==> src/rtl/multilane_block_lock_fsm.sv <==
// Per-lane 66b sync-header block lock: locks after a run of valid headers, drops on too many invalid per window.
// Lock/index/slip are registered on the deciding test event; no backpressure, idle cycles simply hold lane state.
module multilane_block_lock_fsm #(
  parameter int N_LANES        = 20,
  parameter int NB_CODED_BLOCK = 66,
  parameter int MAX_WINDOW     = 1024,
  parameter int NB_INDEX       = $clog2(NB_CODED_BLOCK),
  parameter int NB_CNT         = $clog2(MAX_WINDOW + 1)
) (
  input  logic                         i_clock,
  input  logic                         i_reset,
  input  logic                         i_enable,
  input  logic                         i_valid,
  input  logic [N_LANES-1:0]           i_signal_ok,
  input  logic [N_LANES-1:0]           i_sh_valid,
  input  logic [NB_CNT-1:0]            i_lock_limit,
  input  logic [NB_CNT-1:0]            i_window_limit,
  input  logic [NB_CNT-1:0]            i_invalid_limit,
  input  logic                         i_clear_flags,
  output logic [N_LANES*NB_INDEX-1:0]  o_block_index,
  output logic [N_LANES-1:0]           o_block_lock,
  output logic                         o_all_lock,
  output logic [N_LANES-1:0]           o_slip,
  output logic [N_LANES-1:0]           o_lock_lost
);

  typedef enum logic {
    ST_UNLOCKED = 1'b0,
    ST_LOCKED   = 1'b1
  } lock_state_e;

  typedef struct packed {
    lock_state_e         state;
    logic [NB_INDEX-1:0] idx;
    logic [NB_CNT-1:0]   sh_cnt;
    logic [NB_CNT-1:0]   inv_cnt;
    logic                slip;
    logic                lost;
  } lane_t;

  lane_t              lane_q [N_LANES];
  lane_t              lane_d [N_LANES];
  logic [N_LANES-1:0] test_evt;

  assign test_evt = {N_LANES{i_enable & i_valid}} & i_signal_ok;

  function automatic logic [NB_CNT-1:0] sat_inc(input logic [NB_CNT-1:0] v);
    return (&v) ? v : v + NB_CNT'(1);
  endfunction

  function automatic logic [NB_INDEX-1:0] idx_inc(input logic [NB_INDEX-1:0] v);
    return (v == NB_INDEX'(NB_CODED_BLOCK - 1)) ? '0 : v + NB_INDEX'(1);
  endfunction

  function automatic lane_t lane_step(input lane_t cur, input logic test,
                                      input logic sig_ok, input logic shv);
    lane_t             nxt;
    logic [NB_CNT-1:0] sh_n;
    logic [NB_CNT-1:0] inv_n;
    nxt      = cur;
    nxt.slip = 1'b0;
    sh_n     = sat_inc(cur.sh_cnt);
    inv_n    = shv ? cur.inv_cnt : sat_inc(cur.inv_cnt);
    // Clear first so a lock-drop in the same cycle re-sets the flag.
    if (i_clear_flags) nxt.lost = 1'b0;
    if (!sig_ok) begin
      if (cur.state == ST_LOCKED) nxt.lost = 1'b1;
      nxt.state   = ST_UNLOCKED;
      nxt.idx     = '0;
      nxt.sh_cnt  = '0;
      nxt.inv_cnt = '0;
    end else if (test) begin
      if (cur.state == ST_UNLOCKED) begin
        if (!shv) begin
          nxt.idx    = idx_inc(cur.idx);
          nxt.slip   = 1'b1;
          nxt.sh_cnt = '0;
        end else if (sh_n >= i_lock_limit) begin
          nxt.state   = ST_LOCKED;
          nxt.sh_cnt  = '0;
          nxt.inv_cnt = '0;
        end else begin
          nxt.sh_cnt = sh_n;
        end
      end else begin
        if (inv_n >= i_invalid_limit) begin
          nxt.state   = ST_UNLOCKED;
          nxt.idx     = idx_inc(cur.idx);
          nxt.slip    = 1'b1;
          nxt.lost    = 1'b1;
          nxt.sh_cnt  = '0;
          nxt.inv_cnt = '0;
        end else if (sh_n >= i_window_limit) begin
          nxt.sh_cnt  = '0;
          nxt.inv_cnt = '0;
        end else begin
          nxt.sh_cnt  = sh_n;
          nxt.inv_cnt = inv_n;
        end
      end
    end
    return nxt;
  endfunction

  always_comb begin
    lane_d = lane_q;
    for (int k = 0; k < N_LANES; k++) begin
      lane_d[k] = lane_step(lane_q[k], test_evt[k], i_signal_ok[k], i_sh_valid[k]);
    end
  end

  always_ff @(posedge i_clock) begin
    if (i_reset) begin
      for (int k = 0; k < N_LANES; k++) lane_q[k] <= '0;
    end else begin
      lane_q <= lane_d;
    end
  end

  for (genvar k = 0; k < N_LANES; k++) begin : g_out
    assign o_block_index[k*NB_INDEX +: NB_INDEX] = lane_q[k].idx;
    assign o_block_lock[k] = (lane_q[k].state == ST_LOCKED);
    assign o_slip[k]       = lane_q[k].slip;
    assign o_lock_lost[k]  = lane_q[k].lost;
  end

  assign o_all_lock = &o_block_lock;

endmodule

==> config.mk <==
export PLATFORM = asap7
export DESIGN_NAME = multilane_block_lock_fsm
export DESIGN_NICKNAME = d
export VERILOG_FILES = /design/src/rtl/multilane_block_lock_fsm.sv
export SDC_FILE = /design/constraint.sdc
export NUM_CORES = 2
export LEC_CHECK = 0
export ABC_AREA = 1
export BUFFER_PORTS_ARGS = -buffer_cell BUFx2_ASAP7_75t_R
export CAP_MARGIN = 25
export CORE_ASPECT_RATIO = 0.7
export CORE_MARGIN = 1.5
export CORE_UTILIZATION = 50
export CORNER = WC
export CTS_CLUSTER_SIZE = 16
export DETAILED_ROUTE_END_ITERATION = 16
export GPL_TIMING_DRIVEN = 0
export PLACE_DENSITY = 0.66
export SYNTH_ARGS = -nofsm -noshare
export SYNTH_HDL_FRONTEND = slang
export SYNTH_SLANG_ARGS = --single-unit
==> constraint.sdc <==
# times in ps, capacitances in fF
create_clock -name i_clock -period 1808 [get_ports i_clock]
set_clock_uncertainty 5 [all_clocks]
set_input_delay 361.6 -clock i_clock [delete_from_list [all_inputs] [get_ports i_clock]]
set_output_delay 361.6 -clock i_clock [all_outputs]
set_load 0.5 [all_outputs]
## After elaboration in Yosys (flattened, before gate mapping)

Index checks and enable logic that the tools add are counted.

| operators by class | value |
|---|---|
| reduce and logical (&&, ||, !) cells | 161 |
| muxes and demuxes | 440 |
| add/subtract/negate cells | 60 |
| bitwise logic cells | 42 |
| $lt $le $gt $ge | 60 |
| eq/ne operators | 60 |

Operators by type and width:

| operator | count |
|---|---|
| 2-to-1 mux 11 bit | 140 |
| 2-to-1 mux 22 bit | 40 |
| greater-or-equal comparator 11 bit | 60 |
| 2-to-1 mux 31 bit | 20 |
| adder 11 x 1 -> 11 bit (second input constant) | 40 |
| AND reduction 11 bit | 40 |
| 2-to-1 mux 7 bit | 40 |
| 2-to-1 mux 1 bit | 160 |
| 2-to-1 mux 8 bit | 20 |
| adder 7 x 1 -> 7 bit (second input constant) | 20 |
| equality test 7 bit (second input constant) | 20 |
| AND reduction 3 bit | 40 |
| inequality test 2 x 1 -> 1 bit (second input constant) | 40 |
| nonzero test 2 bit | 40 |
| OR reduction 3 bit | 20 |
| 2-to-1 mux 2 bit | 20 |
| inverter 1 bit | 40 |
| OR reduction 2 bit | 20 |
| bitwise AND 20 bit | 1 |
| AND reduction 20 bit | 1 |
| bitwise AND 1 bit | 1 |

| word-level totals | value |
|---|---|
| register bits | 640 |
| output and inout port bits | 201 |
| input port bits | 78 |

## Logic depth before layout (Yosys ltp)

| depth | value |
|---|---|
| word-level depth | 8 |
| mapped depth | 18 |
| mapped depth without buffers | 18 |

## Least setup slack after synthesis

Ideal clock, no wire load.

| timing path | value |
|---|---|
| path type | input -> register |
| start | in i_sh_valid[15] |
| end | reg lane_q, in the netlist o_block_lock[15] |
| stages | 15 |
| required time | 1,773.3 ps |
| path slack | 857.5 ps |
| data arrival time | 915.8 ps |
| path through | BUFx2 -> INVx1 -> NAND3x1 -> INVx1 -> NAND2x1 -> NAND2x1 -> XOR2x2 -> NOR2x1 -> NAND3x1 -> NOR2x1 -> NAND3x1 -> NAND2x1 -> BUFx2 -> NAND3x1 -> AND3x1 |

| on the way | value |
|---|---|
| longest elaborated chain between the ends | 4 |

RTL lines:

| item | line | text |
|---|---|---|
| start, declared | 15 | `input logic [N_LANES-1:0] i_sh_valid,` |
| 2-to-1 mux 11 bit | 63 | `inv_n = shv ? cur.inv_cnt : sat_inc(cur.inv_cnt);` |
| greater-or-equal comparator 11 bit | 86 | `if (inv_n >= i_invalid_limit) begin` |
| 2-to-1 mux 8 bit | 86 |  |
| 2-to-1 mux 31 bit (*) | 73 | `if (cur.state == ST_UNLOCKED) begin` |
| end signal, assigned | 116 | `lane_q <= lane_d;` |
| end, declared | 41 | `lane_t lane_q [N_LANES];` |

Mark *: on every way between the ends. The rest lies on a longest branch, timed or not. The select of a mux whose other input is x is not followed.
A chain may end at the register's enable or synchronous reset.

## Final worst setup path

| timing path | value |
|---|---|
| start | in i_invalid_limit[8] |
| end | reg lane_q[556] in the netlist's numbering |

| on the way | value |
|---|---|
| longest elaborated chain between the ends | 3 |

RTL lines:

| item | line | text |
|---|---|---|
| start, declared | 18 | `input logic [NB_CNT-1:0] i_invalid_limit,` |
| greater-or-equal comparator 11 bit | 86 |  |
| 2-to-1 mux 22 bit | 86 |  |
| 2-to-1 mux 31 bit | 73 |  |

No other way between the ends.

==> impl_metrics.xml <==
<?xml version="1.0" encoding="UTF-8"?>
<metrics>
  <group name="synth">
    <metric name="synth_xor_area_frac" unit="">0.0668</metric>
    <metric name="yosys.area_share.simple" unit="">0.394</metric>
    <metric name="synthesis.area_per_instance" unit="um2">0.111</metric>
    <metric name="synth_compound_area_frac" unit="">0.260</metric>
    <metric name="yosysWarningCount" unit="">1</metric>
    <metric name="yosys_register_bits" unit="">640</metric>
    <metric name="combinational_family_with_the_most_area_after_synthesis" unit="">simple AND/OR/NAND/NOR gates</metric>
    <metric name="ys_seq_area_frac" unit="">0.176</metric>
    <metric name="synth_fp_nets" unit="">9674</metric>
    <metric name="syn_area" unit="um2">1060</metric>
    <metric name="ys_types" unit="">43</metric>
    <metric name="synth_fa_ha_area_frac" unit="">0.00988</metric>
    <metric name="synthesis.instances" unit="">9596</metric>
  </group>
  <group name="clock_network">
    <metric name="clk_latency" unit="ps">135</metric>
    <metric name="cts.clk_slew.worst_paths" unit="ps">20</metric>
    <metric name="cts_tree" unit="">built</metric>
    <metric name="htreeDepth" unit="">2</metric>
    <metric name="total_number_of_clock_tree_sinks" unit="">640</metric>
    <metric name="cts-root-buf" unit="">BUFx16f</metric>
    <metric name="cts_inserted_buffers" unit="">46</metric>
    <metric name="cts.repair_timing.setup_buffer_count" unit="">0</metric>
    <metric name="ctsResizeCount" unit="">0</metric>
    <metric name="cts_hold_buf" unit="">0</metric>
    <metric name="clock_tree.buffer_depth" unit="">3</metric>
  </group>
  <group name="sta">
    <metric name="timing_max_transition_violations_final" unit="">0</metric>
    <metric name="final.period_utilization" unit="">0.612</metric>
    <metric name="finalHoldViolations" unit="">0</metric>
    <metric name="maximum_clock_frequency" unit="GHz">0.904</metric>
    <metric name="report.final.setup_viol" unit="">0</metric>
    <metric name="totalNegativeSetupSlack" unit="ps">0</metric>
    <metric name="slew_limit_headroom" unit="">0.136</metric>
    <metric name="grt_setup_unrepaired" unit="">false</metric>
    <metric name="timing.final.crit_period" unit="ps">1106</metric>
    <metric name="worst_slack" unit="ps">702</metric>
    <metric name="worst-slew-pin-transition" unit="ps">277</metric>
    <metric name="finalHoldWorstSlack" unit="ps">72.9</metric>
  </group>
  <group name="global_routing">
    <metric name="grt_overflow" unit="">0</metric>
    <metric name="grt_max_degree" unit="">17</metric>
    <metric name="grt_first_pass_wirelength" unit="mm">46.4</metric>
    <metric name="track_usage" unit="">0.160</metric>
    <metric name="grt_pass1_vias" unit="">72600</metric>
  </group>
  <group name="pwr">
    <metric name="p_leak" unit="nW">14200</metric>
    <metric name="pwr_density_cell" unit="nW/um2">786</metric>
    <metric name="vdd_ir_drop_max" unit="uV">742</metric>
    <metric name="totalPowerFinal" unit="uW">876</metric>
  </group>
  <group name="floorplan">
    <metric name="fp.dieArea" unit="um2">2410</metric>
    <metric name="die_h" unit="um">41.6</metric>
    <metric name="floorplan.die.width" unit="um">58.1</metric>
    <metric name="pin_count" unit="">279</metric>
    <metric name="core.rowCount" unit="">142</metric>
    <metric name="initial_core_util" unit="">0.503</metric>
    <metric name="core_area" unit="um2">2110</metric>
  </group>
  <group name="placement">
    <metric name="dpl.cell_count" unit="">10300</metric>
    <metric name="gp_congestion" unit="">0.668</metric>
    <metric name="worst_slack_at_placement" unit="ps">597</metric>
    <metric name="dp.final_hpwl" unit="mm">25.8</metric>
    <metric name="total_of_buffers_placed_on_input_and_output_ports" unit="">242</metric>
    <metric name="dpl_cell_area" unit="um2">1090</metric>
  </group>
  <group name="detailed_routing">
    <metric name="routed_wirelength" unit="mm">33.4</metric>
    <metric name="dr_total_vias" unit="">85100</metric>
    <metric name="first_pass_iters" unit="">5</metric>
    <metric name="route.detailed.vias_per_inst" unit="">8.24</metric>
    <metric name="first_iter_violations" unit="">1294</metric>
    <metric name="antenna_left" unit="">0</metric>
    <metric name="wire_per_inst" unit="um">3.23</metric>
    <metric name="route.detailed.drc" unit="">0</metric>
  </group>
  <group name="worst_setup_path">
    <metric name="timing.critical_path.slowest_cell_delay" unit="ps">140</metric>
    <metric name="startpoint_class" unit="">input port</metric>
    <metric name="crit_fanout" unit="">10</metric>
    <metric name="criticalPathCategory" unit="">in -&gt; reg</metric>
    <metric name="cp.arrival" unit="ps">1217</metric>
    <metric name="worstSetupEndpointType" unit="">register</metric>
    <metric name="timing.reg2reg.setup_slack" unit="ps">969</metric>
    <metric name="worst_ep_required_time" unit="ps">1919</metric>
    <metric name="master_of_the_slowest_instance_on_the_critical_path" unit="">INVx1</metric>
    <metric name="worstPathCellList" unit="">BUFx2 -&gt; INVx1 -&gt; BUFx3 -&gt; BUFx3 -&gt; NOR2x1 -&gt; NOR3x1 -&gt; AND2x2 -&gt; AOI21x1 -&gt; OAI21x1 -&gt; NOR3x1 -&gt; BUFx2 -&gt; NAND3x1 -&gt; AOI21x1</metric>
  </group>
  <group name="layout">
    <metric name="drive_above_1_share" unit="">0.227</metric>
    <metric name="layout.cells.most_common" unit="">NAND2x1</metric>
    <metric name="finish.utilization" unit="">0.528</metric>
    <metric name="insertedDiodeCount" unit="">0</metric>
    <metric name="syn_to_final_growth" unit="%">4.95</metric>
    <metric name="fin_area" unit="um2">1110</metric>
    <metric name="nets_final" unit="">9967</metric>
    <metric name="most-common-layout-cells" unit="">NAND2x1 (1289), NOR2x1 (1184), INVx1 (1174), AOI21x1 (1075), BUFx2 (792)</metric>
    <metric name="final_cells" unit="">10300</metric>
  </group>
  <group name="worst_hold_path">
    <metric name="hold_removal_path_class" unit="">reg -&gt; reg</metric>
  </group>
  <group name="run">
    <metric name="maxCapViolations" unit="">0</metric>
  </group>
  <group name="status">
    <metric name="run_status" unit="">complete, no violations</metric>
  </group>
</metrics>
worst paths after layout:
check / startpoint / end / depth (start not counted)
setup / recovery: i_invalid_limit[8] / lane_q[556] / 13
hold reg to reg: o_block_index[59] / o_block_index[59] / 1
hold / removal: o_block_index[59] / o_block_index[59] / 1
setup reg to reg: lane_q[366] / lane_q[359] / 16
sequential cells by signal, indices dropped and copies added, names as in the netlist:
| register | count |
|---|---|
| o_lock_lost | 20 |
| o_block_index | 140 |
| o_slip | 20 |
| o_block_lock | 20 |
| lane_q | 440 |
Yosys cell counts, drive strengths merged:
| cell type | number | area, um2 |
|---|---|---|
| AND2 | 506 | 44.4 |
| AND3 | 234 | 20.5 |
| AND4 | 26 | 2.65 |
| AND5 | 16 | 1.87 |
| AO21 | 439 | 38.5 |
| AO22 | 16 | 2.10 |
| AO31 | 2 | 0.467 |
| AOI21 | 1075 | 125 |
| AOI211 | 24 | 4.20 |
| AOI22 | 56 | 8.16 |
| BUF | 616 | 46.5 |
| DFFHQN | 640 | 187 |
| INV | 1210 | 53.5 |
| MAJ | 80 | 10.5 |
| NAND2 | 1325 | 118 |
| NAND3 | 462 | 74.6 |
| NOR2 | 1231 | 110 |
| NOR3 | 193 | 31.1 |
| OA21 | 95 | 9.70 |
| OA211 | 8 | 0.933 |
| OA22 | 1 | 0.146 |
| OAI21 | 714 | 83.3 |
| OAI22 | 20 | 2.92 |
| OR2 | 64 | 5.60 |
| OR3 | 88 | 7.70 |
| OR4 | 7 | 0.714 |
| OR5 | 6 | 0.700 |
| XNOR2 | 29 | 4.65 |
| XOR2 | 413 | 66.3 |
report_power, final:
group | internal (mW) | switching (mW)
Clock | 0.213 | 0.133
Sequential | 0.336 | 0.00436
Combinational | 0.0570 | 0.119
Total | 0.605 | 0.256
metal layers:
layer / track usage / wire, um / up-vias
M1: - / - / 31300
M2: 0.389 / 12800 / 46400
M3: 0.283 / 14000 / 6615
M4: 0.0905 / 5700 / 648
M5: 0.0238 / 803 / 63
M6: 0.00364 / 126 / 2
M7: 0 / 0 / -
cell type report:
type                       instances  area [um2]
buffer                           616        46.5
clock buffer                      55        21.6
clock inverter                     1      0.0729
fill                           11300         995
inverter                        1210        53.6
multi-input combinational       7130         775
sequential                       640         187
tap                              428        12.5
timing repair buffer             245        18.4
worst max-delay path: cells and delay by family:
family | cells | cell delay (ps)
simple gates | 5 | 259
buf+inv | 5 | 502
compound gates | 3 | 59
logic make-up (layout without fill, tap and decap cells):
logic type / after synthesis / after routing
buffers and inverters: 1826 / 2127
AND/OR/NAND/NOR: 4158 / 4158
XOR/XNOR: 442 / 442
flip-flops: 640 / 640
AO/OA/AOI/OAI: 2450 / 2450
adder cells (fa/ha/maj): 80 / 80
No activity file was read; power rests on OpenSTA's default activity.
